## src/rtl/aes_sched_pkg.sv

```systemverilog
`default_nettype none
// ============================================================================
// Module   : aes_sched_pkg
// Purpose  : Shared types and width helpers for the AES block scheduler.
// Revision : 1.0 - initial release
// ============================================================================
package aes_sched_pkg;

  // Scheduler sequencing states
  typedef enum logic [1:0] {
    IDLE  = 2'd0,
    START = 2'd1,
    WAIT  = 2'd2,
    DRAIN = 2'd3
  } state_t;

  localparam int BLOCK_W_DEF = 128;

  // Width of a channel index; never narrower than one bit
  function automatic int ch_w(input int n);
    return (n > 1) ? $clog2(n) : 1;
  endfunction

  // Width of a counter that must hold the value n
  function automatic int cnt_w(input int n);
    return (n >= 1) ? $clog2(n + 1) : 1;
  endfunction

endpackage
`default_nettype wire

```

## src/rtl/aes_block_sched_rr_arbiter.sv

```systemverilog
`default_nettype none
// ============================================================================
// Module   : rr_arbiter
// Purpose  : Combinational round-robin arbiter. Grants the first requester
//            found searching upward from i_ptr+1 (wrapping), one-hot.
// Revision : 1.0 - initial release
// ============================================================================
module rr_arbiter
  import aes_sched_pkg::*;
#(
  parameter int NUM_CH = 2
) (
  input  logic [NUM_CH-1:0]       i_req,
  input  logic [ch_w(NUM_CH)-1:0] i_ptr,
  output logic [NUM_CH-1:0]       o_grant,
  output logic                    o_any_grant
);

  int   w_tgt;
  logic w_found;

  // Walk priority slots from ptr+1; constant indices keep the select logic flat
  always_comb begin
    o_grant = '0;
    w_found = 1'b0;
    w_tgt   = 0;
    for (int i = 0; i < NUM_CH; i++) begin
      w_tgt = int'(i_ptr) + 1 + i;
      if (w_tgt >= NUM_CH) w_tgt = w_tgt - NUM_CH;
      for (int k = 0; k < NUM_CH; k++) begin
        if (!w_found && (w_tgt == k) && i_req[k]) begin
          o_grant[k] = 1'b1;
          w_found    = 1'b1;
        end
      end
    end
  end

  assign o_any_grant = w_found;

endmodule
`default_nettype wire

```

## src/rtl/aes_block_sched.sv

```systemverilog
`default_nettype none
// ============================================================================
// Module   : aes_block_sched
// Purpose  : Round-robin scheduler feeding receiver blocks into one shared
//            cipher engine; tags results with the source channel and guards
//            against a hung engine with a sticky watchdog flag.
// Revision : 1.0 - initial release
// ============================================================================
module aes_block_sched
  import aes_sched_pkg::*;
#(
  parameter int NUM_CH       = 2,
  parameter int BLOCK_W      = BLOCK_W_DEF,
  parameter int GUARD_CYCLES = 2,
  parameter int TIMEOUT      = 64
) (
  input  logic                      clk,
  input  logic                      rst,
  input  logic [NUM_CH-1:0]         i_ch_data_ready,
  input  logic [NUM_CH*BLOCK_W-1:0] i_ch_data,
  output logic [NUM_CH-1:0]         o_ch_data_taken,
  input  logic                      i_eng_busy,
  output logic                      o_eng_start,
  output logic [BLOCK_W-1:0]        o_eng_block_in,
  input  logic                      i_eng_done,
  input  logic [BLOCK_W-1:0]        i_eng_block_out,
  output logic                      o_out_valid,
  output logic [BLOCK_W-1:0]        o_out_block,
  output logic [ch_w(NUM_CH)-1:0]   o_out_ch,
  input  logic                      i_out_ready,
  output logic                      o_timeout_err,
  input  logic                      i_clr_err
);

  localparam int c_ch_w = ch_w(NUM_CH);
  localparam int c_gw   = cnt_w(GUARD_CYCLES);
  localparam int c_wd_w = cnt_w(TIMEOUT);

  state_t              r_state, w_state_nxt;
  logic [c_ch_w-1:0]   r_rr;
  logic [c_gw-1:0]     r_guard [NUM_CH];
  logic [c_wd_w-1:0]   r_wd;
  logic [NUM_CH-1:0]   r_taken;
  logic                r_start;
  logic [BLOCK_W-1:0]  r_eng_block_in;
  logic [BLOCK_W-1:0]  r_out_block;
  logic [c_ch_w-1:0]   r_out_ch;
  logic                r_out_valid;
  logic                r_timeout_err;

  logic [NUM_CH-1:0]   w_elig;
  logic [NUM_CH-1:0]   w_grant;
  logic                w_any;
  logic [c_ch_w-1:0]   w_idx;
  logic [BLOCK_W-1:0]  w_sel_block;
  logic                w_do_grant;
  logic                w_done;
  logic                w_timeout;

  // A channel is eligible only once its post-acknowledge guard has expired
  for (genvar k = 0; k < NUM_CH; k++) begin : g_guard
    assign w_elig[k] = i_ch_data_ready[k] && (r_guard[k] == '0);

    // Load on the acknowledge cycle, then count down independent of state
    always_ff @(posedge clk) begin
      if (rst)                             r_guard[k] <= '0;
      else if (r_state == START && r_taken[k]) r_guard[k] <= c_gw'(GUARD_CYCLES);
      else if (r_guard[k] != '0)           r_guard[k] <= r_guard[k] - 1'b1;
    end
  end

  rr_arbiter #(.NUM_CH(NUM_CH)) u_arb (
    .i_req       (w_elig),
    .i_ptr       (r_rr),
    .o_grant     (w_grant),
    .o_any_grant (w_any)
  );

  // One-hot grant to index and the selected channel's block
  always_comb begin
    w_idx       = '0;
    w_sel_block = '0;
    for (int k = 0; k < NUM_CH; k++) begin
      if (w_grant[k]) begin
        w_idx       = c_ch_w'(k);
        w_sel_block = i_ch_data[k*BLOCK_W +: BLOCK_W];
      end
    end
  end

  assign w_do_grant = (r_state == IDLE) && !i_eng_busy && w_any;
  assign w_done     = (r_state == WAIT) && i_eng_done;
  assign w_timeout  = (r_state == WAIT) && !i_eng_done && (r_wd == c_wd_w'(TIMEOUT - 1));

  // State register
  always_ff @(posedge clk) begin
    if (rst) r_state <= IDLE;
    else     r_state <= w_state_nxt;
  end

  // Next-state sequencing; done beats a same-cycle timeout
  always_comb begin
    w_state_nxt = r_state;
    unique case (r_state)
      IDLE:    if (w_do_grant) w_state_nxt = START;
      START:   w_state_nxt = WAIT;
      WAIT: begin
        if (w_done)         w_state_nxt = DRAIN;
        else if (w_timeout) w_state_nxt = IDLE;
      end
      DRAIN:   if (i_out_ready) w_state_nxt = IDLE;
      default: w_state_nxt = IDLE;
    endcase
  end

  // Datapath: grant capture, start/ack pulses, watchdog, result and error flag
  always_ff @(posedge clk) begin
    if (rst) begin
      r_rr           <= c_ch_w'(NUM_CH - 1);
      r_wd           <= '0;
      r_taken        <= '0;
      r_start        <= 1'b0;
      r_eng_block_in <= '0;
      r_out_block    <= '0;
      r_out_ch       <= '0;
      r_out_valid    <= 1'b0;
      r_timeout_err  <= 1'b0;
    end else begin
      r_start <= w_do_grant;
      r_taken <= w_do_grant ? w_grant : '0;
      if (w_do_grant) begin
        r_eng_block_in <= w_sel_block;
        r_out_ch       <= w_idx;
        r_rr           <= w_idx;
      end
      if (r_state == START)     r_wd <= '0;
      else if (r_state == WAIT) r_wd <= r_wd + 1'b1;
      if (w_done) begin
        r_out_block <= i_eng_block_out;
        r_out_valid <= 1'b1;
      end else if (r_state == DRAIN && i_out_ready) begin
        r_out_valid <= 1'b0;
      end
      if (w_timeout)      r_timeout_err <= 1'b1;
      else if (i_clr_err) r_timeout_err <= 1'b0;
    end
  end

  assign o_ch_data_taken = r_taken;
  assign o_eng_start     = r_start;
  assign o_eng_block_in  = r_eng_block_in;
  assign o_out_valid     = r_out_valid;
  assign o_out_block     = r_out_block;
  assign o_out_ch        = r_out_ch;
  assign o_timeout_err   = r_timeout_err;

endmodule
`default_nettype wire

```

## config.mk

```make
export PLATFORM = ihp-sg13g2
export DESIGN_NAME = aes_block_sched
export DESIGN_NICKNAME = d
export VERILOG_FILES = /design/src/rtl/aes_sched_pkg.sv /design/src/rtl/aes_block_sched_rr_arbiter.sv /design/src/rtl/aes_block_sched.sv
export SDC_FILE = /design/constraint.sdc
export NUM_CORES = 1
export LEC_CHECK = 0
export ABC_AREA = 0
export ABC_CLOCK_PERIOD_IN_PS = 1560
export BUFFER_PORTS_ARGS = -buffer_cell sg13g2_buf_4
export CORE_MARGIN = 24
export CORE_UTILIZATION = 51
export CTS_CLUSTER_DIAMETER = 40
export CTS_CLUSTER_SIZE = 7
export DETAILED_ROUTE_END_ITERATION = 6
export PLACE_DENSITY = 0.83
export SYNTH_ARGS = -nofsm -noshare
export SYNTH_HDL_FRONTEND = slang
export SYNTH_HIERARCHICAL = 1
export SYNTH_SLANG_ARGS = --single-unit
export TNS_END_PERCENT = 50
```

## constraint.sdc

```tcl
create_clock -name clk -period 1.56 [get_ports clk]
set_input_delay 0.078 -clock clk [delete_from_list [all_inputs] [get_ports clk]]
set_output_delay 0.078 -clock clk [all_outputs]
set_load 0.05 [all_outputs]
```

Yosys cells after proc, flatten, opt, wreduce, memory -nomap -nowiden
Memory sizes are Yosys's and may differ from the RTL's.
Cells that the tools add are included.
Word-level totals
  flip-flop bits (word level): 272
  bits in writable memories: 4
  bits of input ports: 392
  output and inout port bits: 262
  word-level logic and storage cells: 109
  memories: 1
Operators by class
  add/sub/neg operators: 7
  $lt $le $gt $ge: 2
  equal/unequal tests: 9
  multiplexer cells: 41
  bitwise logic cells: 5
  reduce and logical (&&, ||, !) cells: 34
Memories
  r_guard: words 2, bits a word 2, rd ports 2, clocked after Yosys merged registers in 0, write ports 2, line aes_block_sched.sv:41  | logic [c_gw-1:0] r_guard [NUM_CH];
Operators with widths (count)
  2-to-1 mux 128 bit: 2
  equality test 32 x 2 -> 1 bit (second input constant): 2
  zero test 32 bit: 2
  2-to-1 mux 32 bit: 2
  adder 32 x 2 -> 32 bit (second input constant): 1
  greater-or-equal comparator 32 x 3 -> 1 bit (second input constant): 1
  subtractor 32 x 3 -> 32 bit (second input constant): 1
  2-to-1 mux 1 bit: 28
  logical AND 1 bit: 17
  2-to-1 mux 2 bit: 8
  case mux 2 bit (4 select lines): 1
  nonzero test 2 bit: 4
  adder 7 x 1 -> 7 bit (second input constant): 1
  equality test 7 x 6 -> 1 bit (second input constant): 1
  zero test 2 bit: 3
  zero test 1 bit: 5
  equality test 2 bit (second input constant): 2
  != test 2 bit (second input constant): 2
  OR 1 bit: 4
  OR reduction 2 bit: 2
  subtractor 2 x 1 -> 2 bit (second input constant): 2
  != test 3 bit (second input constant): 1
  AND reduction 3 bit: 1
  subtractor 2 x 2 -> 3 bit (second input constant): 1
  other kinds (4): 4

Logic depth before layout (Yosys ltp)
Gate-level depths: netlist of the first run.
  depth after elaboration: 21
  gate-level depth with buffers: 10
  mapped depth without buffers: 7

Modules after synthesis
The synthesis of the first run kept the hierarchy.
By module, submodules not included
  aes_block_sched: times used 1, cells an instance 1413, area an instance 26858.7 sq um, seq. area each 13520.9 sq um
  rr_arbiter: times used 1, cells an instance 5, area an instance 41.7 sq um, seq. area each 0.0 sq um

Worst setup path before layout of the first run
OpenSTA, ideal clock, no wires.
  path kind: register to register
  from: mem r_guard[1][0] (netlist name)
  to: reg r_eng_block_in[56], in the netlist o_eng_block_in[56]
  library setup time: 126 ps
  arrival time: 1007 ps
  data required time: 1434 ps
  setup slack: 427 ps
  stages on the path, launching flop included: 10
  buffers on the path: 3
  period minus slack after synthesis: 1133 ps
  cell sequence: dfrbpq_1 nor3_1 inv_1 a21oi_1 buf_8 buf_8 buf_2 nand3b_1 and4_1 nor3_1
RTL lines
  start: declaration: line aes_block_sched.sv:41
  end signal: assignment: line aes_block_sched.sv:132  | r_eng_block_in <= w_sel_block;
  end: declaration: line aes_block_sched.sv:45  | logic [BLOCK_W-1:0] r_eng_block_in;

==> impl_metrics.xml, run 1 <==
<?xml version="1.0" encoding="UTF-8"?>
<metrics>
  <group name="run_status">
    <metric name="status" unit="">finished, violations left</metric>
    <metric name="violations_in_the_final_reports" unit="">fanout limit</metric>
  </group>
  <group name="logic_synthesis">
    <metric name="synth_comb_area_leader" unit="">simple AND/OR/NAND/NOR gates</metric>
    <metric name="compound_cell_area_share_of_the_yosys_netlist" unit="%">5.29</metric>
    <metric name="postSynthAreaPerCell" unit="um2">19.0</metric>
    <metric name="synth-seq-cells" unit="">276</metric>
    <metric name="synth.cell_area" unit="mm2">0.0269</metric>
    <metric name="portion_of_netlist_area_occupied_by_mux_cells" unit="%">8.90</metric>
    <metric name="synth-xor-area-share" unit="%">0</metric>
    <metric name="synthesis.instances" unit="">1418</metric>
    <metric name="yosysSeqAreaShare" unit="%">50.3</metric>
    <metric name="synth_warn" unit="">4</metric>
    <metric name="netlist-cell-type-count" unit="">30</metric>
    <metric name="yosys.area_share.simple" unit="%">27.6</metric>
  </group>
  <group name="min_path">
    <metric name="worst_hold_path_type" unit="">input pin to flip-flop</metric>
  </group>
  <group name="layout">
    <metric name="final_net_count" unit="">3228</metric>
    <metric name="antenna_diode_count" unit="">0</metric>
    <metric name="layout.cell_area.non_filler" unit="mm2">0.0478</metric>
    <metric name="flow.area_growth_from_synthesis" unit="%">77.8</metric>
    <metric name="drive_above_1_share" unit="%">29.6</metric>
  </group>
  <group name="sta">
    <metric name="finalCritPeriodShare" unit="%">96.5</metric>
    <metric name="fin_hold_ws" unit="ps">25.1</metric>
    <metric name="final_hold_viol_count" unit="">0</metric>
    <metric name="relSlewSlack" unit="%">89.9</metric>
    <metric name="post-route-min-period" unit="ps">1510</metric>
    <metric name="drv_fanout" unit="">1</metric>
    <metric name="setup_viol" unit="">0</metric>
    <metric name="fmax" unit="GHz">0.664</metric>
    <metric name="final.setup_skew" unit="ps">15.2</metric>
    <metric name="timing_worst_slew_pin_value" unit="ps">253</metric>
    <metric name="slew_viol_final" unit="">0</metric>
  </group>
  <group name="global_route">
    <metric name="grt_max_degree" unit="">17</metric>
    <metric name="global_route_wire_length_before_repair" unit="mm">166</metric>
    <metric name="global_route.overflow_total" unit="">0</metric>
    <metric name="grt_total_usage" unit="%">19.8</metric>
    <metric name="first_global_vias" unit="">18100</metric>
    <metric name="grt_antenna_before_repair" unit="">0</metric>
  </group>
  <group name="worst_setup_path">
    <metric name="path_cells" unit="">nor3_2, inv_1, a21oi_2, buf_4, buf_2, buf_1, buf_1, nand2_1, and4_1, nor3_1</metric>
    <metric name="worstSetupStartpointType" unit="">flip-flop</metric>
    <metric name="timing_worst_setup_path_type" unit="">flip-flop to flip-flop</metric>
    <metric name="critical-path-top-cell-by-count" unit="">buf_1</metric>
    <metric name="critical_path_arrival" unit="ps">1740</metric>
    <metric name="crit_family" unit="">buffers and inverters</metric>
    <metric name="critPathCaptureType" unit="">flip-flop</metric>
    <metric name="longest_individual_stage_delay_on_the_worst_path" unit="ps">190</metric>
    <metric name="critical_path_buf_inv_count" unit="">5</metric>
    <metric name="required" unit="ps">1790</metric>
    <metric name="slowest_stage" unit="">dfrbpq_1</metric>
    <metric name="cp_max_fo" unit="">8</metric>
  </group>
  <group name="placed_design">
    <metric name="hpwl" unit="mm">70.9</metric>
    <metric name="dpl_cell_area" unit="mm2">0.0389</metric>
    <metric name="io_buffers" unit="">653</metric>
    <metric name="gp_congestion" unit="">0.652</metric>
  </group>
  <group name="floorplan">
    <metric name="die-area" unit="mm2">0.0771</metric>
    <metric name="dieWidth" unit="um">278</metric>
    <metric name="top_level_ports" unit="">654</metric>
    <metric name="num_rows" unit="">60</metric>
    <metric name="initial_utilization" unit="%">51.7</metric>
    <metric name="chipHeight" unit="um">278</metric>
    <metric name="tap_cells" unit="">0</metric>
    <metric name="core_area" unit="mm2">0.0520</metric>
  </group>
  <group name="route">
    <metric name="dr.first_iter.drc_count" unit="">2305</metric>
    <metric name="route.vias.total" unit="">18800</metric>
    <metric name="ant_nets" unit="">0</metric>
    <metric name="drt-vias-per-instance" unit="">6.54</metric>
    <metric name="drc" unit="">0</metric>
    <metric name="routed_wire_length_per_instance" unit="um">41.9</metric>
    <metric name="total_wirelength" unit="mm">120</metric>
    <metric name="drt_pass1_iterations" unit="">6</metric>
  </group>
  <group name="pwr">
    <metric name="power_density" unit="mW/mm2">564</metric>
    <metric name="power.leakage" unit="nW">918</metric>
    <metric name="vdd_ir_drop_max" unit="V">0.00648</metric>
  </group>
  <group name="clock_tree">
    <metric name="clkTransAtPathRegs" unit="ps">20</metric>
    <metric name="clock_path_buffers" unit="">3</metric>
    <metric name="cts_root_buf" unit="">buf_8</metric>
    <metric name="clk_latency" unit="ps">390</metric>
    <metric name="cts_buf_count" unit="">74</metric>
    <metric name="total_clock_sinks" unit="">276</metric>
    <metric name="cts_tree" unit="">built</metric>
    <metric name="clock_tree.htree_level_count" unit="">4</metric>
  </group>
  <group name="run">
    <metric name="max_cap_violations" unit="">0</metric>
  </group>
</metrics>
==> cells in the final DEF, fill, tap and decap left out, types with 86 or more instances in the layout <==
| master | count |
|---|---|
| a21oi_1 | 94 |
| and4_1 | 86 |
| buf_1 | 200 |
| buf_4 | 662 |
| dfrbpq_1 | 276 |
| dlygate4sd3_1 | 287 |
| mux2_1 | 132 |
| nand2_1 | 93 |
| nand3b_1 | 174 |
| nor2b_1 | 128 |
| nor3_1 | 98 |
| tiehi | 276 |
==> synth_stat cells, drive strengths merged <==
library cell | number | area (um2)
dfrbpq | 276 | 13500
nand3b | 174 | 2210
buf | 152 | 2060
mux2 | 132 | 2400
nor2b | 131 | 1200
nor3 | 102 | 925
a21oi | 96 | 876
nand2 | 94 | 682
and4 | 86 | 1250
nand2b | 47 | 426
a22oi | 44 | 477
and3 | 42 | 533
inv | 13 | 70.8
nor2 | 7 | 54.4
or2 | 6 | 54.4
a21o | 4 | 50.8
nand3 | 4 | 36.3
nor4 | 2 | 21.8
o21ai | 2 | 18.1
and2 | 1 | 9.07
nand4 | 1 | 10.9
or3 | 1 | 12.7
tiehi | 1 | 7.26
==> worst min-delay path, stage by stage <==
cell and delay [ps]:
buf_4 60, nand2_1 30, and4_1 160, nor3_1 40
==> routing by layer <==
| metal | up-vias | track usage, % | share of wire, % | routed length (um) |
|---|---|---|---|---|
| Metal5 | - | 0.121 | 0.47 | 561 |
| Metal4 | 59 | 4.04 | 12 | 14600 |
| Metal3 | 1660 | 27.9 | 40 | 48000 |
| Metal2 | 9236 | 49.9 | 48 | 57300 |
| Metal1 | 7847 | - | - | - |
==> what timing repair did <==
item                                    4_1_cts  5_1_grt
endpoints found under the setup margin       18       81
setup buffers                                 0        1
resized for setup                             4       18
hold endpoints to repair                    223        4
hold buffers                                283        4
pin swaps                                     0        3
==> kinds of logic after synthesis <==
kind of cell / Yosys count
AO/OA/AOI/OAI: 146
buffers and inverters: 165
flip-flops: 276
multiplexers: 132
other: 1
AND/OR/NAND/NOR: 698
==> report_power, final <==
part | total, mW | internal, mW | switching, mW
clock network | 11.7 | 8.29 | 3.37
registers | 10.5 | 10.3 | 0.256
logic | 4.78 | 2.23 | 2.55
==> registers in the layout, summed over array words and instances, names as in the netlist <==
register,cells
o_eng_block_in,128
o_out_block,128
r_wd,7
r_guard,4
o_ch_data_taken,2
r_state,2
o_eng_start,1
o_out_ch,1
o_out_valid,1
o_timeout_err,1
r_rr,1
==> path summary, 6_finish.rpt <==
check / start / endpoint / slack (ps) / cells past startpoint
hold / removal: i_ch_data[242] / o_eng_block_in[114] / 30 / 4
hold reg to reg: o_eng_block_in[49] / o_eng_block_in[49] / 290 / 2
setup / recovery: r_guard[1][1] / o_eng_block_in[50] / 50 / 10
setup reg to reg: r_guard[1][1] / o_eng_block_in[50] / 50 / 10
==> area by class of cell <==
class,count,area [um2]
timing repair buffer,1219,16800
tie,276,2000
clock inverter,22,160
sequential,276,13500
fill,1089,4210
inverter,13,70.8
clock buffer,95,4030
multi-input combinational,976,11300
==> per-stage QoR <==
step           TNS, ps  setup WS, ps  instances  util (%)  power, mW
3_3_place_gp         0           111       2469      74.7       14.4
2_1_floorplan        0           427       1693         -       12.8
3_5_place_dp      -856          -126       2473      74.7       14.5
5_1_grt          -31.2         -19.4       2877      91.9       27.4
4_1_cts              0          13.4       2872      91.7       26.4
6_report             0          54.9       2877      91.9       27.0
Note: power is estimated with default switching activity, not from simulation.
==> inputs of run 2 (changes only) <==
Settings changed: CORE_UTILIZATION 51 to 35, PLACE_DENSITY 0.83 to 0.6, SKIP_LAST_GASP set to 1.
==> run 2 against run 1 <==
- the flow still finishes with violations (fanout limit)
- global-route usage fell by 8.4 points
- utilization down 26 points
- sequential share of layout area decreased by 1.0 points
- combinational power is 4% lower
- first-iteration DRC count down 59%
- clock skew shrank 9.3 ps
- non-clock buffer count up 64
- clock power grew 14%
- final cell count grew 3.2%
- worst hold slack worse by 1.5 ps
- die area increased by 37%
- critical path type unchanged
- largest cell class unchanged
- largest power group unchanged
==> impl_metrics.xml, run 2 (synthesis gave the netlist of run 1 again) <==
<?xml version="1.0" encoding="UTF-8"?>
<metrics>
  <group name="run_status">
    <metric name="status" unit="">finished, violations left</metric>
    <metric name="violations_in_the_final_reports" unit="">fanout limit</metric>
  </group>
  <group name="placed_design">
    <metric name="place_ws" unit="ps">-9.95</metric>
    <metric name="dpl_cell_area" unit="mm2">0.0387</metric>
    <metric name="io_buffers" unit="">653</metric>
    <metric name="gp_congestion" unit="">0.646</metric>
    <metric name="hpwl" unit="mm">72.4</metric>
  </group>
  <group name="sta">
    <metric name="timing_worst_slew_pin_value" unit="ps">247</metric>
    <metric name="rsz_0062_raised_after_global_routing" unit="">true</metric>
    <metric name="post-route-min-period" unit="ps">1450</metric>
    <metric name="final_hold_viol_count" unit="">0</metric>
    <metric name="postLayoutSetupSlackWorst" unit="ps">106</metric>
    <metric name="setup_viol" unit="">0</metric>
    <metric name="slew_viol_final" unit="">0</metric>
    <metric name="fin_hold_ws" unit="ps">23.6</metric>
    <metric name="relSlewSlack" unit="%">90.1</metric>
    <metric name="final.setup_skew" unit="ps">5.91</metric>
    <metric name="drv_fanout" unit="">1</metric>
    <metric name="finalCritPeriodShare" unit="%">93.2</metric>
    <metric name="fmax" unit="GHz">0.688</metric>
  </group>
  <group name="worst_setup_path">
    <metric name="setup.worst_path.start" unit="">r_guard[0][0]</metric>
    <metric name="regToRegEndpoint" unit="">o_eng_block_in[8]</metric>
    <metric name="crit-reg2reg-launch" unit="">r_guard[0][0]</metric>
    <metric name="path_cells" unit="">nor3_2, and2_1, buf_2, buf_2, buf_1, nand3b_1, and4_1, nor3_1</metric>
    <metric name="critPathCaptureType" unit="">flip-flop</metric>
    <metric name="slowest_stage" unit="">dfrbpq_1</metric>
    <metric name="timing_worst_setup_path_type" unit="">flip-flop to flip-flop</metric>
    <metric name="required" unit="ps">1830</metric>
    <metric name="worstSetupStartpointType" unit="">flip-flop</metric>
    <metric name="cp_max_fo" unit="">8</metric>
    <metric name="worstRegToRegCells" unit="">8</metric>
    <metric name="critical_path_buf_inv_count" unit="">3</metric>
    <metric name="critical-path-top-cell-by-count" unit="">buf_2</metric>
    <metric name="critical_path_arrival" unit="ps">1730</metric>
    <metric name="timing.critical_path.depth" unit="">8</metric>
    <metric name="crit_family" unit="">simple AND/OR/NAND/NOR gates</metric>
    <metric name="rrSetupSlack" unit="ps">110</metric>
    <metric name="longest_individual_stage_delay_on_the_worst_path" unit="ps">190</metric>
  </group>
  <group name="min_path">
    <metric name="hold_path_end" unit="">o_eng_block_in[39]</metric>
    <metric name="hold_path.startpoint" unit="">i_ch_data[167]</metric>
    <metric name="worst_hold_path_type" unit="">input pin to flip-flop</metric>
    <metric name="holdPathStages" unit="">4</metric>
  </group>
  <group name="route">
    <metric name="metal3_wire_length" unit="mm">45.4</metric>
    <metric name="detailroute.wirelength.metal4" unit="mm">2.97</metric>
    <metric name="ant_nets" unit="">0</metric>
    <metric name="total_wirelength" unit="mm">94.7</metric>
    <metric name="dr.first_iter.drc_count" unit="">951</metric>
    <metric name="drt-vias-per-instance" unit="">5.29</metric>
    <metric name="route.vias.total" unit="">15700</metric>
    <metric name="routed_wire_length_per_instance" unit="um">31.9</metric>
    <metric name="drc" unit="">0</metric>
    <metric name="drt_pass1_iterations" unit="">4</metric>
    <metric name="wirelength_metal2" unit="mm">46.3</metric>
  </group>
  <group name="floorplan">
    <metric name="tap_cells" unit="">0</metric>
    <metric name="dieWidth" unit="um">325</metric>
    <metric name="initial_utilization" unit="%">35.7</metric>
    <metric name="num_rows" unit="">72</metric>
    <metric name="chipHeight" unit="um">325</metric>
    <metric name="top_level_ports" unit="">654</metric>
    <metric name="core_area" unit="mm2">0.0754</metric>
    <metric name="die-area" unit="mm2">0.106</metric>
  </group>
  <group name="clock_tree">
    <metric name="clkTransAtPathRegs" unit="ps">20</metric>
    <metric name="cts_tree" unit="">built</metric>
    <metric name="cts_root_buf" unit="">buf_8</metric>
    <metric name="clock_tree.htree_level_count" unit="">4</metric>
    <metric name="cts_buf_count" unit="">88</metric>
    <metric name="clock_path_buffers" unit="">3</metric>
    <metric name="total_clock_sinks" unit="">276</metric>
    <metric name="clk_latency" unit="ps">400</metric>
  </group>
  <group name="global_route">
    <metric name="grt_total_usage" unit="%">11.4</metric>
    <metric name="first_global_vias" unit="">16900</metric>
    <metric name="grt_antenna_before_repair" unit="">0</metric>
    <metric name="global_route_wire_length_before_repair" unit="mm">136</metric>
    <metric name="grt_max_degree" unit="">17</metric>
    <metric name="global_route.overflow_total" unit="">0</metric>
  </group>
  <group name="pwr">
    <metric name="vdd_ir_drop_max" unit="V">0.0253</metric>
    <metric name="power_density" unit="mW/mm2">573</metric>
    <metric name="power.leakage" unit="nW">2190</metric>
  </group>
  <group name="layout">
    <metric name="final_net_count" unit="">3306</metric>
    <metric name="flow.area_growth_from_synthesis" unit="%">84.3</metric>
    <metric name="drive_above_1_share" unit="%">28.7</metric>
    <metric name="commonest_non_fill_non_tap_cell_in_the_layout" unit="">buf_4</metric>
    <metric name="layout.cells.most_common_list" unit="">657 x buf_4, 353 x dlygate4sd3_1, 276 x dfrbpq_1, 276 x tiehi, 215 x buf_1</metric>
    <metric name="layout.cell_area.non_filler" unit="mm2">0.0496</metric>
    <metric name="postLayoutCoreUtil" unit="%">65.8</metric>
    <metric name="num-fill-cells" unit="">3384</metric>
    <metric name="antenna_diode_count" unit="">0</metric>
  </group>
  <group name="run">
    <metric name="max_cap_violations" unit="">0</metric>
  </group>
</metrics>
[run 2: cell type report]
| type | instances | area, um2 | area share (%) |
|---|---|---|---|
| Clock buffer | 115 | 4820 | 9.73 |
| Clock inverter | 31 | 210 | 0.425 |
| Inverter | 13 | 70.8 | 0.143 |
| Multi-Input combinational cell | 976 | 11300 | 22.7 |
| Sequential cell | 276 | 13500 | 27.3 |
| Tie cell | 276 | 2000 | 4.04 |
| Timing Repair Buffer | 1283 | 17700 | 35.7 |
[run 2: routing by layer]
| layer | global-route usage [%] | vias up | part of all wire (%) |
|---|---|---|---|
| Metal1 | - | 8037 | - |
| Metal2 | 26.4 | 7302 | 49 |
| Metal3 | 19.5 | 364 | 48 |
| Metal4 | 0.436 | 2 | 3.1 |
| Metal5 | 0 | - | 0.011 |
[run 2: worst max-delay path by stage]
stage / slack, ps / end
2_1_floorplan: 430 / o_eng_block_in[56]
5_1_grt: -30 / o_eng_block_in[10]
6_report: 110 / o_eng_block_in[8]
3_5_place_dp: -10 / o_eng_block_in[55]
3_3_place_gp: -10 / o_eng_block_in[120]
4_1_cts: 20 / o_eng_block_in[39]
[run 2: worst reg2reg max path: cells and delay by family, from the launching register on]
family / cells / stage delay, ps
and+or+nand+nor: 5 / 670
DFF: 1 / 190
buffers and inverters: 3 / 470
[run 2: timing repair]
action                                  CTS  global route
endpoints found under the setup margin    2            52
pin swaps                                 0             1
endpoints found under the hold margin   248             1
gates resized for setup                   1             5
hold buffers                            352             1
setup buffers                             0             3
gates cloned                              0             0
[run 2: power by group]
group | internal (mW) | switching (mW) | total, mW
sequential | 10.3 | 0.209 | 10.5
combinational | 2.31 | 2.30 | 4.61
clock | 9.92 | 3.39 | 13.3
total | 22.5 | 5.90 | 28.4
[run 2: per-stage QoR]
step / instances / power [mW] / setup TNS, ps
2_1_floorplan: 1693 / 12.8 / 0
3_3_place_gp: 2466 / 14.4 / -12.3
3_5_place_dp: 2468 / 14.5 / -10.0
4_1_cts: 2966 / 28.4 / 0
5_1_grt: 2970 / 29.2 / -164
6_report: 2970 / 28.4 / 0
==> inputs of run 3 (changes only) <==
--- a/config.mk
+++ b/config.mk
@@ -14,9 +14,8 @@
 export CTS_CLUSTER_SIZE = 7
 export DETAILED_ROUTE_END_ITERATION = 6
-export PLACE_DENSITY = 0.6
+export PLACE_DENSITY = 0.62
 export SKIP_LAST_GASP = 1
 export SYNTH_ARGS = -nofsm -noshare
 export SYNTH_HDL_FRONTEND = slang
-export SYNTH_HIERARCHICAL = 1
 export SYNTH_SLANG_ARGS = --single-unit
 export TNS_END_PERCENT = 50
==> constraint.sdc (replaced) <==
create_clock -name clk -period 1.56 [get_ports clk]
set_input_delay 0.234 -clock clk [delete_from_list [all_inputs] [get_ports clk]]
set_output_delay 0.234 -clock clk [all_outputs]
set_load 0.05 [all_outputs]
==> run 3 against run 2 <==
- critical endpoint is now o_out_block[119]
- critical path depth shrank 2
- the run still ends with fanout limit unresolved
- combinational power fell by 37%
- first-iteration DRC count shrank 18%
- synthesized cell count fell by 9.7%
- global-route usage down 0.10 points
- area after synthesis decreased by 13%
- clock power shrank 4%
- worst setup slack lost 23 ps
- die area is 11% lower
- non-clock buffer count fell by 273
- final area fell by 15%
==> impl_metrics.xml, run 3 <==
<?xml version="1.0" encoding="UTF-8"?>
<metrics>
  <group name="clock_tree">
    <metric name="cts_buf_count" unit="">84</metric>
    <metric name="clock_tree.htree_level_count" unit="">4</metric>
    <metric name="clkTransAtPathRegs" unit="ps">20</metric>
    <metric name="total_clock_sinks" unit="">276</metric>
    <metric name="cts_root_buf" unit="">buf_8</metric>
    <metric name="cts_tree" unit="">built</metric>
    <metric name="post-cts-setup-buffers" unit="">0</metric>
    <metric name="clk_latency" unit="ps">410</metric>
    <metric name="clock_path_buffers" unit="">3</metric>
  </group>
  <group name="worst_setup_path">
    <metric name="worstRegToRegCells" unit="">6</metric>
    <metric name="critPathCaptureType" unit="">flip-flop</metric>
    <metric name="timing_worst_setup_path_type" unit="">flip-flop to flip-flop</metric>
    <metric name="longest_individual_stage_delay_on_the_worst_path" unit="ps">380</metric>
    <metric name="cp_max_fo" unit="">8</metric>
    <metric name="critical-path-top-cell-by-count" unit="">nand2_1</metric>
    <metric name="worstSetupStartpointType" unit="">flip-flop</metric>
    <metric name="path_cells" unit="">nor2b_2, nand2_1, buf_8, buf_2, nand2_1, a21oi_1</metric>
    <metric name="critical_path_arrival" unit="ps">1720</metric>
    <metric name="slowest_stage" unit="">nand2_1</metric>
    <metric name="required" unit="ps">1800</metric>
  </group>
  <group name="logic_synthesis">
    <metric name="synthesis.instances" unit="">1280</metric>
    <metric name="synth_largest_type_area_fraction" unit="%">57.9</metric>
    <metric name="yosys.cell_count.top_type" unit="">nand2_1</metric>
    <metric name="synth_warn" unit="">1</metric>
    <metric name="post_synth_most_frequent_cells" unit="">298 x nand2_1, 276 x dfrbpq_1, 170 x a21oi_1</metric>
    <metric name="synth_top_area_cell" unit="">dfrbpq_1</metric>
    <metric name="yosysSeqAreaShare" unit="%">57.9</metric>
    <metric name="synth.cell_area" unit="mm2">0.0234</metric>
    <metric name="netlist-cell-type-count" unit="">30</metric>
    <metric name="postSynthAreaPerCell" unit="um2">18.2</metric>
    <metric name="synth-seq-cells" unit="">276</metric>
    <metric name="synth_area_leaders" unit="">dfrbpq_1 58%, nand2_1 9.3%, a21oi_1 6.6%, nand3b_1 5.3%, a22oi_1 4.8%</metric>
    <metric name="ys_dominant_reg_cell" unit="">dfrbpq_1</metric>
  </group>
  <group name="route">
    <metric name="routed_wire_length_per_instance" unit="um">33.0</metric>
    <metric name="ant_nets" unit="">0</metric>
    <metric name="drt-vias-per-instance" unit="">5.31</metric>
    <metric name="drt_pass1_iterations" unit="">4</metric>
    <metric name="dr.first_iter.drc_count" unit="">777</metric>
    <metric name="total_wirelength" unit="mm">85.2</metric>
    <metric name="drc" unit="">0</metric>
    <metric name="route.vias.total" unit="">13700</metric>
  </group>
  <group name="global_route">
    <metric name="grt_max_degree" unit="">17</metric>
    <metric name="first_global_vias" unit="">14600</metric>
    <metric name="global_route.overflow_total" unit="">0</metric>
    <metric name="grt_total_usage" unit="%">11.3</metric>
    <metric name="global_route_wire_length_before_repair" unit="mm">118</metric>
    <metric name="grt_antenna_before_repair" unit="">0</metric>
  </group>
  <group name="layout">
    <metric name="commonest_non_fill_non_tap_cell_in_the_layout" unit="">buf_4</metric>
    <metric name="drive_above_1_share" unit="%">33.0</metric>
    <metric name="flow.area_growth_from_synthesis" unit="%">81.5</metric>
    <metric name="antenna_diode_count" unit="">0</metric>
    <metric name="layout.cells.most_common_list" unit="">659 x buf_4, 298 x nand2_1, 276 x dfrbpq_1, 276 x tiehi, 170 x a21oi_1</metric>
    <metric name="final_net_count" unit="">2920</metric>
  </group>
  <group name="sta">
    <metric name="rsz_0062_raised_after_global_routing" unit="">false</metric>
    <metric name="drv_fanout" unit="">1</metric>
    <metric name="timing_worst_slew_pin_value" unit="ps">450</metric>
    <metric name="final_hold_viol_count" unit="">0</metric>
    <metric name="finalCritPeriodShare" unit="%">94.7</metric>
    <metric name="slew_viol_final" unit="">0</metric>
    <metric name="post-route-min-period" unit="ps">1480</metric>
    <metric name="postLayoutSetupSlackWorst" unit="ps">83.0</metric>
    <metric name="final.setup_skew" unit="ps">17.4</metric>
    <metric name="tns" unit="ps">0</metric>
    <metric name="relSlewSlack" unit="%">82.0</metric>
    <metric name="fmax" unit="GHz">0.677</metric>
    <metric name="setup_viol" unit="">0</metric>
  </group>
  <group name="min_path">
    <metric name="worst_hold_path_type" unit="">input pin to flip-flop</metric>
    <metric name="holdPathStages" unit="">3</metric>
  </group>
  <group name="placed_design">
    <metric name="gp_congestion" unit="">0.648</metric>
    <metric name="hpwl" unit="mm">66.2</metric>
    <metric name="place_ws" unit="ps">144</metric>
    <metric name="io_buffers" unit="">653</metric>
  </group>
  <group name="pwr">
    <metric name="vdd_ir_drop_max" unit="V">0.0210</metric>
    <metric name="power.share.clock" unit="%">49.4</metric>
    <metric name="power.leakage" unit="nW">1900</metric>
    <metric name="fraction_of_power_spent_switching_nets" unit="%">19.5</metric>
    <metric name="seq_power_share" unit="%">39.3</metric>
    <metric name="power_density" unit="mW/mm2">612</metric>
    <metric name="total_switching_power" unit="mW">5.07</metric>
    <metric name="p_int" unit="mW">20.9</metric>
    <metric name="share_comb_of_total_power" unit="%">11.3</metric>
  </group>
  <group name="run">
    <metric name="max_cap_violations" unit="">0</metric>
  </group>
  <group name="floorplan">
    <metric name="top_level_ports" unit="">654</metric>
    <metric name="num_rows" unit="">67</metric>
    <metric name="tap_cells" unit="">0</metric>
    <metric name="dieWidth" unit="um">306</metric>
    <metric name="core_area" unit="mm2">0.0654</metric>
    <metric name="die-area" unit="mm2">0.0938</metric>
    <metric name="chipHeight" unit="um">306</metric>
    <metric name="initial_utilization" unit="%">35.7</metric>
  </group>
  <group name="run_status">
    <metric name="violations_in_the_final_reports" unit="">fanout limit</metric>
    <metric name="status" unit="">finished, violations left</metric>
  </group>
</metrics>
==> run 3: area by class of cell <==
cell class / instances / area (um2)
tie: 276 / 2000
multi-input combinational: 878 / 8020
inverter: 2 / 10.9
sequential: 276 / 13500
clock buffer: 104 / 4570
fill: 3044 / 23000
clock inverter: 39 / 276
timing repair buffer: 1010 / 14000
==> run 3: stage by stage <==
step / cell area, um2 / power [mW] / util (%) / hold WS [ps] / instances
2_1_floorplan: 25300 / 11.6 / - / 257 / 1555
4_1_cts: 42100 / 25.9 / 64.3 / 0.187 / 2566
5_1_grt: 42400 / 26.6 / 64.8 / 0.0170 / 2585
6_report: 42400 / 26.0 / 64.8 / 31.0 / 2585
3_3_place_gp: 35000 / 12.9 / 53.6 / 281 / 2289
3_5_place_dp: 35000 / 12.9 / 53.6 / 276 / 2289
==> run 3: cell families after synthesis <==
kind of cell / count (synthesis) / share of synthesized area [%]
buffers and inverters: 125 / 7.73
other: 1 / 0.0311
AOI/OAI and AO/OA: 344 / 14.2
DFF: 276 / 57.9
and+or+nand+nor: 528 / 19.8
xor gates and xnor gates: 6 / 0.373
==> run 3: worst paths after layout <==
kind	start	endpoint	slack, ps
worst max-delay path	r_state[1]	o_out_block[119]	80
worst min-delay path	i_ch_data[2]	o_eng_block_in[2]	30
worst max register to register	r_state[1]	o_out_block[119]	80
worst min register to register	r_guard[1][1]	r_guard[1][0]	280
==> run 3: power groups by stage <==
stage          Clock, mW  Sequential, mW  Combinational (mW)
3_5_place_dp           0            10.3                2.61
5_1_grt             13.3            10.2                3.09
3_3_place_gp           0            10.3                2.60
4_1_cts             12.9            10.2                2.85
6_report            12.8            10.2                2.92
2_1_floorplan          0            10.8               0.818
==> run 3: what timing repair did <==
action,CTS,global route
hold buffers,134,19
hold endpoints to repair,134,19
endpoints found under the setup margin,0,2
resized for setup,0,1
==> run 3: layer usage <==
layer / GRT usage [%] / part of all wire [%] / wire length, um
Metal3: 20.6 / 50 / 42600
Metal2: 24.8 / 48 / 41000
Metal5: 0.0877 / 0.27 / 226
Metal4: 0.0228 / 1.6 / 1360
==> run 3: worst max-delay path, delay by kind of cell (launching register included) <==
family	cells	cell delay, ps
flops	1	240
simple gates	3	610
buf+inv	2	330
compound gates	1	140
